[config.mk]
export PLATFORM = ihp-sg13g2
export DESIGN_NAME = writeback_arbiter_flat
export DESIGN_NICKNAME = d
export VERILOG_FILES = /design/src/rtl/writeback_arbiter_if.sv /design/src/rtl/writeback_arbiter.sv /design/src/flat_wrapper.sv
export SDC_FILE = /design/constraint.sdc
export NUM_CORES = 1
export LEC_CHECK = 0
export BUFFER_PORTS_ARGS = -buffer_cell sg13g2_buf_1
export CORE_MARGIN = 22
export CORE_UTILIZATION = 44
export CTS_BUF_LIST = sg13g2_buf_8
export DETAILED_ROUTE_END_ITERATION = 6
export GPL_TIMING_DRIVEN = 0
export MAX_ROUTING_LAYER = Metal4
export PLACE_DENSITY = 0.74
export SLEW_MARGIN = 15
export SYNTH_ARGS = -nofsm -noshare
export SYNTH_HDL_FRONTEND = slang
export SYNTH_SLANG_ARGS = --single-unit
[constraint.sdc]
create_clock -name clk -period 1.3 [get_ports clk]
set_input_delay 0.325 -clock clk [delete_from_list [all_inputs] [get_ports clk]]
set_output_delay 0.325 -clock clk [all_outputs]
set_load 0.005 [all_outputs]
[src/rtl/writeback_arbiter_if.sv]
// rtl/writeback_arbiter_if.sv - write-back bus: ALU/memory result inputs, register-bank write port, hazard status
interface writeback_arbiter_if #(
    parameter int Index_size = 4,
    parameter int width      = 32,
    parameter int DEPTH      = 4
);
    logic                       alu_valid;
    logic [Index_size-1:0]      alu_rd;
    logic [width-1:0]           alu_wd;
    logic                       mem_valid;
    logic                       mem_ready;
    logic [Index_size-1:0]      mem_rd;
    logic [width-1:0]           mem_wd;
    logic                       WE;
    logic [Index_size-1:0]      Rd;
    logic [width-1:0]           WD;
    logic [2**Index_size-1:0]   pending_mask;
    logic [$clog2(DEPTH):0]     fifo_count;

    modport master (
        output alu_valid, alu_rd, alu_wd, mem_valid, mem_rd, mem_wd,
        input  mem_ready, WE, Rd, WD, pending_mask, fifo_count
    );

    modport slave (
        input  alu_valid, alu_rd, alu_wd, mem_valid, mem_rd, mem_wd,
        output mem_ready, WE, Rd, WD, pending_mask, fifo_count
    );
endinterface

[src/rtl/writeback_arbiter.sv]
// rtl/writeback_arbiter.sv - merges ALU and FIFO-buffered memory results onto one register write port
// Optional macro WB_BYPASS_EN: memory result skips an empty FIFO when the ALU is idle.
module writeback_arbiter #(
    parameter int Index_size = 4,
    parameter int width      = 32,
    parameter int DEPTH      = 4
) (
    input  logic                 clk,
    input  logic                 rst,
    writeback_arbiter_if.slave   bus
);
    localparam int PW   = $clog2(DEPTH);
    localparam int CW   = PW + 1;
    localparam int NREG = 2**Index_size;

    logic [Index_size-1:0] r_fifo_rd [DEPTH];
    logic [width-1:0]      r_fifo_wd [DEPTH];
    logic [PW-1:0]         r_wr_ptr;
    logic [PW-1:0]         r_rd_ptr;
    logic [CW-1:0]         r_count;
    logic                  r_we;
    logic [Index_size-1:0] r_rd;
    logic [width-1:0]      r_wd;

    logic                  w_alu_go;
    logic                  w_mem_ready;
    logic                  w_push_ok;
    logic                  w_bypass;
    logic                  w_push;
    logic                  w_pop;
    logic [NREG-1:0]       w_pending;

    // Register 0 is hard-wired, so writes to it are swallowed on both paths.
    assign w_alu_go    = bus.alu_valid && (bus.alu_rd != '0);
    assign w_mem_ready = !rst && (r_count != CW'(DEPTH));
    assign w_push_ok   = bus.mem_valid && w_mem_ready && (bus.mem_rd != '0);

`ifdef WB_BYPASS_EN
    assign w_bypass = w_push_ok && (r_count == '0) && !w_alu_go;
`else
    assign w_bypass = 1'b0;
`endif

    assign w_push = w_push_ok && !w_bypass;
    assign w_pop  = !w_alu_go && (r_count != '0);

    // An entry is live when its distance from the read pointer is below the occupancy.
    always_comb begin
        w_pending = '0;
        for (int i = 0; i < DEPTH; i++) begin
            if ({1'b0, PW'(i) - r_rd_ptr} < r_count)
                w_pending[r_fifo_rd[i]] = 1'b1;
        end
    end

    always_ff @(posedge clk) begin
        if (w_push) begin
            r_fifo_rd[r_wr_ptr] <= bus.mem_rd;
            r_fifo_wd[r_wr_ptr] <= bus.mem_wd;
        end
    end

    always_ff @(posedge clk) begin
        if (rst) begin
            r_we     <= 1'b0;
            r_rd     <= '0;
            r_wd     <= '0;
            r_wr_ptr <= '0;
            r_rd_ptr <= '0;
            r_count  <= '0;
        end else begin
            if (w_push)
                r_wr_ptr <= r_wr_ptr + PW'(1);
            if (w_pop)
                r_rd_ptr <= r_rd_ptr + PW'(1);
            r_count <= r_count + CW'(w_push) - CW'(w_pop);

            if (w_alu_go) begin
                r_we <= 1'b1;
                r_rd <= bus.alu_rd;
                r_wd <= bus.alu_wd;
            end else if (w_pop) begin
                r_we <= 1'b1;
                r_rd <= r_fifo_rd[r_rd_ptr];
                r_wd <= r_fifo_wd[r_rd_ptr];
            end else if (w_bypass) begin
                r_we <= 1'b1;
                r_rd <= bus.mem_rd;
                r_wd <= bus.mem_wd;
            end else begin
                r_we <= 1'b0;
            end
        end
    end

    assign bus.mem_ready    = w_mem_ready;
    assign bus.WE           = r_we;
    assign bus.Rd           = r_rd;
    assign bus.WD           = r_wd;
    assign bus.pending_mask = w_pending;
    assign bus.fifo_count   = r_count;
endmodule
[src/flat_wrapper.sv]
// flat-port wrapper written by rule: the top's interface ports become plain ports
module writeback_arbiter_flat 
#(
    parameter int Index_size = 4,
    parameter int width      = 32,
    parameter int DEPTH      = 4
)
  (clk, rst, bus_alu_valid, bus_alu_rd, bus_alu_wd, bus_mem_valid, bus_mem_rd, bus_mem_wd, bus_mem_ready, bus_WE, bus_Rd, bus_WD, bus_pending_mask, bus_fifo_count);
  writeback_arbiter_if #(.Index_size(Index_size), .width(width), .DEPTH(DEPTH)) bus_i ();
  input  logic clk;
  input  logic rst;
  input wire logic [$bits(bus_i.alu_valid)-1:0] bus_alu_valid;
  input wire logic [$bits(bus_i.alu_rd)-1:0] bus_alu_rd;
  input wire logic [$bits(bus_i.alu_wd)-1:0] bus_alu_wd;
  input wire logic [$bits(bus_i.mem_valid)-1:0] bus_mem_valid;
  input wire logic [$bits(bus_i.mem_rd)-1:0] bus_mem_rd;
  input wire logic [$bits(bus_i.mem_wd)-1:0] bus_mem_wd;
  output wire logic [$bits(bus_i.mem_ready)-1:0] bus_mem_ready;
  output wire logic [$bits(bus_i.WE)-1:0] bus_WE;
  output wire logic [$bits(bus_i.Rd)-1:0] bus_Rd;
  output wire logic [$bits(bus_i.WD)-1:0] bus_WD;
  output wire logic [$bits(bus_i.pending_mask)-1:0] bus_pending_mask;
  output wire logic [$bits(bus_i.fifo_count)-1:0] bus_fifo_count;
  assign bus_i.alu_valid = bus_alu_valid;
  assign bus_i.alu_rd = bus_alu_rd;
  assign bus_i.alu_wd = bus_alu_wd;
  assign bus_i.mem_valid = bus_mem_valid;
  assign bus_i.mem_rd = bus_mem_rd;
  assign bus_i.mem_wd = bus_mem_wd;
  assign bus_mem_ready = bus_i.mem_ready;
  assign bus_WE = bus_i.WE;
  assign bus_Rd = bus_i.Rd;
  assign bus_WD = bus_i.WD;
  assign bus_pending_mask = bus_i.pending_mask;
  assign bus_fifo_count = bus_i.fifo_count;
  writeback_arbiter #(.Index_size(Index_size), .width(width), .DEPTH(DEPTH)) u_core (.clk(clk), .rst(rst), .bus(bus_i));
endmodule
# After elaboration in Yosys (flattened, before gate mapping)

Memory sizes are Yosys's and may differ from the RTL's. A register that Yosys moved wholly into a read port is not among the register bits.
Cells that the tools add are included.

Bits in latches: 0
Output and inout port bits: 57
Word-level logic and storage cells: 71
ROM bits: 0
Input bits: 76
Memories: 2
Register bits after elaboration: 44
RAM bits: 144

Shift operators: 0
Mux-type cells: 24
Div/mod/pow operators: 0
Equality and inequality tests: 1
Bitwise logic cells: 3
Multipliers: 0
Add/sub/neg operators: 8
Order comparisons: 12
Reduce and logical (&&, ||, !) cells: 15

Memory list:

| name             | depth | bits a word | read ports | clocked after Yosys merged registers in | write ports | line                    | source |
|---|---|---|---|---|---|---|---|
| u_core.r_fifo_wd | 4     | 32          | 1          | 1                                       | 1           | writeback_arbiter.sv:17 | `logic [width-1:0] r_fifo_wd [DEPTH];` |
| u_core.r_fifo_rd | 4     | 4           | 5          | 1                                       | 1           | writeback_arbiter.sv:16 | `logic [Index_size-1:0] r_fifo_rd [DEPTH];` |

Operators by type and width:

| operator                                                           | count |
|---|---|
| 2-to-1 mux 16 bit                                                  | 4 |
| 2-to-1 mux 32 bit                                                  | 2 |
| OR 16 bit                                                          | 3 |
| < comparator 4 x 5 -> 1 bit (second input constant)                | 4 |
| demux 1 bit (select 4 bit)                                         | 4 |
| greater-or-equal comparator 4 x 1 -> 1 bit (second input constant) | 4 |
| < comparator 2 x 3 -> 1 bit                                        | 4 |
| logical AND 1 bit                                                  | 9 |
| 2-to-1 mux 1 bit                                                   | 8 |
| 2-to-1 mux 2 bit                                                   | 4 |
| 2-to-1 mux 4 bit                                                   | 2 |
| nonzero test 4 bit                                                 | 2 |
| adder 2 x 1 -> 2 bit (second input constant)                       | 2 |
| subtractor 1 x 2 -> 2 bit (first input constant)                   | 2 |
| subtractor 2 bit (first input constant)                            | 2 |
| adder 3 x 1 -> 3 bit                                               | 1 |
| inequality test 3 bit (second input constant)                      | 1 |
| nonzero test 3 bit                                                 | 1 |
| subtractor 3 x 1 -> 3 bit                                          | 1 |
| zero test 1 bit                                                    | 2 |
| nonzero test 2 bit                                                 | 1 |

# Depth between registers and ports, before layout

An unclocked memory read counts as a cell.

Depth in word-level cells: 12
Mapped depth: 8
Gate-level depth less buffers: 5

# Worst setup path after synthesis

Ideal clock, no wire load.

Path type: reg-to-output
Start: register u_core.r_count[1], in the netlist u_core.bus.fifo_count[1]
End: output port bus_pending_mask[13]
Arrival time: 0.944 ns
Setup slack: 0.031 ns
Path buffers: 2
Stages on the path, launching flop included: 8
Data required time: 0.975 ns
Path through: dfrbpq_1 -> buf_16 -> nand3_1 -> a22oi_1 -> buf_4 -> nand3b_1 -> or2_1 -> nand3_1

Longest elaborated chain between the ends: 8

Ends and longest elaborated chain:

| element                     | line                    | source |
|---|---|---|
| start: declaration          | writeback_arbiter.sv:20 | `logic [CW-1:0] r_count;` |
| start signal: assignment    | writeback_arbiter.sv:76 | `r_count <= r_count + CW'(w_push) - CW'(w_pop);` |
| < comparator 2 x 3 -> 1 bit | writeback_arbiter.sv:51 | `if ({1'b0, PW'(i) - r_rd_ptr} < r_count)` |
| 2-to-1 mux 16 bit           | writeback_arbiter.sv:51 |  |
| OR 16 bit (no source line)  | --                      |  |
| 2-to-1 mux 16 bit           | writeback_arbiter.sv:51 |  |
| OR 16 bit (no source line)  | --                      |  |
| 2-to-1 mux 16 bit           | writeback_arbiter.sv:51 |  |
| OR 16 bit (no source line)  | --                      |  |
| 2-to-1 mux 16 bit *         | writeback_arbiter.sv:51 |  |
| end: declaration            | flat_wrapper.sv:22      | `output wire logic [$bits(bus_i.pending_mask)-1:0] bus_pending_mask;` |

Every way passes the cells marked *; elsewhere a longest branch is shown, timed or not.

# Final worst setup path

Start: register u_core.r_count[0], in the netlist u_core.bus.fifo_count[0]
End: output port bus_pending_mask[1]

Same word-level chain as after synthesis.

==> run metrics <==
status finished with violations; failing checks max-fanout violations, negative setup slack; Achievable Freq 0.553 GHz; Synth Cell Area 0.0174 mm^2; Tcrit/Tclk final 139%; routed wl Metal4 1520 um; Hold WC Path Type primary input to flop; area grow syn2layout 37.8%; most frequent cells in the layout 190 x tiehi, 188 x dfrbpq_1, 182 x buf_1; CP startpoint kind flop; post-synthesis sequential area ratio 53.4%; global-route wire length before repair 58,200 um; vias post-DR 7,597; routed len/inst 33.2 um; max-fanout violation count 1; max-cap viol count 0; synthesized netlist cell count 757; endpoints failing setup 165; die height 243 um; dpl cells 1,134; Metal2 wire length 23,700 um; multi-input logic area 0.00711 mm^2; Final Skew 0.00940 ns; worst hold slack 0.212 ns; Final Max Slew Viols 0; CTS Hold Bufs 0; Critical Path Sink bus_pending_mask[1]; Max clock buf depth 3; Post-Place Worst Slack -1.07 ns; Seq cells post-synth 190; non-filler cells in the finished layout 1,261; R2R cell count 15; RR Startpoint u_core.bus.fifo_count[1]; Skew-Pair Late Insertion Delay 0.31 ns; WL Metal3 16,700 um; FF+latch area 0.00931 mm^2; kind of end point of the critical path output port; GPL Wtd Cong 0.648; clk slew on worst S/H paths 0.03 ns; Boundary Pins 133; die area 0.0591 mm^2; largest net degree at the start of global routing 17; Hold Crit Depth 3; total track usage 12.1%; measured slew at the worst slew-check pin 0.260 ns; Ys Warns 1; HPWL after DPL 28,700 um; Fill cells 1,808; H-tree levels 5; Final WS setup -0.509 ns; final wirelength 41,900 um; number of global-route vias before repair 7,739; Port Buffers 131; initial antenna violation count 0; clk sinks 190; Finished Cell Area 0.0240 mm^2; LEAKAGE 1160 nW; Avg Cell Area, Syn 23.0 um^2; core area 0.0391 mm^2; layout net count 1,337; Pwr Total 16.6 mW; CTS tree done; Routed Antenna Nets 0; remaining global-route overflow 0; reg2reg end u_core.r_fifo_wd[0][28]; commonest register cell after synthesis dfrbpq_1; CP required 0.98 ns; Chip Width 243 um; Initial Utilization 44.6%; Tapcells 0; row cnt 52; Starting DRT DRC Count 451; ANT cells 0; Root Buffer buf_8; commonest non-fill, non-tap cell in the layout tiehi; normalized max-slew margin 89.6%; drt pass-1 iters 5; final hold vios 0; critical path fanouts, max 8; layout cell share with drive strength beyond 1 19.0%; power density cells 692 mW/mm^2; RSZ-0062 raised after global routing yes; Yosys cell types 36; r2r setup slk -0.34 ns; worst vdd ir 0.0114 V; fin crit period 1.81 ns; vias per cell 6.02; Placement Cell Area 0.0202 mm^2; DRC violations left 0; CP Data Arrival Time 1.48 ns; CTS buffer count 49; Worst Setup SP u_core.bus.fifo_count[0]; CP Class flop to output port
[per-layer routing]
metal | vias up | share of wire [%] | global-route usage (%)
Metal5 | - | 0 | -
Metal4 | 0 | 3.6 | 0.275
Metal3 | 203 | 40 | 12.7
Metal2 | 3577 | 57 | 23.1
Metal1 | 3817 | - | -
[power breakdown]
group	switching [mW]	internal, mW
clock	1.71	2.77
combinational	1.07	1.45
sequential	0.374	9.26
total	3.16	13.5
[registers in the layout (all words and copies together), names as in the netlist, named ones only]
register / cells
u_core.r_rd_ptr: 2
u_core.bus.fifo_count: 3
u_core.bus.WD: 32
u_core.r_fifo_wd: 128
u_core.bus.WE: 1
u_core.bus.Rd: 4
u_core.r_fifo_rd: 16
u_core.r_wr_ptr: 2
[area by class of cell]
type / count / area share, %
multi-input combinational: 482 / 29.6
sequential: 190 / 38.8
inverter: 11 / 0.249
clock buffer: 49 / 4.81
buffer: 72 / 5.75
clock inverter: 2 / 0.0453
timing repair buffer: 265 / 15.0
tie: 190 / 5.74
[critical path: stages (launching register included)]
cell	delay (ns)
dfrbpq_2	0.21
buf_16	0.08
buf_16	0.06
nand3_1	0.12
buf_1	0.10
a221oi_1	0.14
buf_2	0.16
a22oi_1	0.13
nand3_1	0.07
buf_2	0.09
[per-stage QoR]
step	TNS, ns	util, %
after floorplan	0	-
after global placement	-20.38	50.6
after detailed placement	-131.92	51.6
after CTS	-16.17	58.7
after global routing	-53.43	61.5
final	-42.21	61.5
[kinds of logic (layout without fill, tap and decap cells)]
logic type / after synthesis / after routing / share of synthesized area (%)
AO/OA/AOI/OAI: 165 / 165 / 8.99
XOR/XNOR: 4 / 4 / 0.333
buffers and inverters: 84 / 399 / 6.55
flip-flops: 190 / 190 / 53.4
multiplexers: 184 / 184 / 23.3
other: 1 / 190 / 0.0416
AND/OR/NAND/NOR: 129 / 129 / 7.39
[how the worst min path moves through the flow]
| stage | start | end | slack (ns) |
|---|---|---|---|
| after detailed placement | u_core.r_fifo_wd[2][16] | u_core.r_fifo_wd[2][16] | 0.31 |
| after global routing | bus_alu_wd[22] | u_core.bus.WD[22] | 0.19 |
| final | bus_alu_wd[20] | u_core.bus.WD[20] | 0.21 |
| after floorplan | u_core.r_fifo_wd[0][0] | u_core.r_fifo_wd[0][0] | 0.30 |
| after CTS | bus_alu_wd[20] | u_core.bus.WD[20] | 0.19 |
| after global placement | u_core.r_fifo_wd[0][31] | u_core.r_fifo_wd[0][31] | 0.31 |
[synthesized netlist by cell type, drive strengths merged, types with 8 or more instances]
cell / number / area, um^2
nand2b: 15 / 136
dfrbpq: 190 / 9310
nor2b: 11 / 103
nand3: 21 / 191
a21oi: 72 / 670
mux2: 148 / 2690
a22oi: 21 / 228
mux4: 36 / 1370
o21ai: 69 / 626
or3: 9 / 114
nor4: 8 / 98.0
nor2: 16 / 120
buf: 73 / 1080
nor3: 10 / 105
inv: 11 / 59.9
[what timing repair did]
action	4_1_cts	5_1_grt
hold endpoints to repair	0	0
pin swaps	36	25
setup endpoints to repair	193	184
resized for setup	168	112
setup buffers	62	35
(Power assumes the default switching activity.)
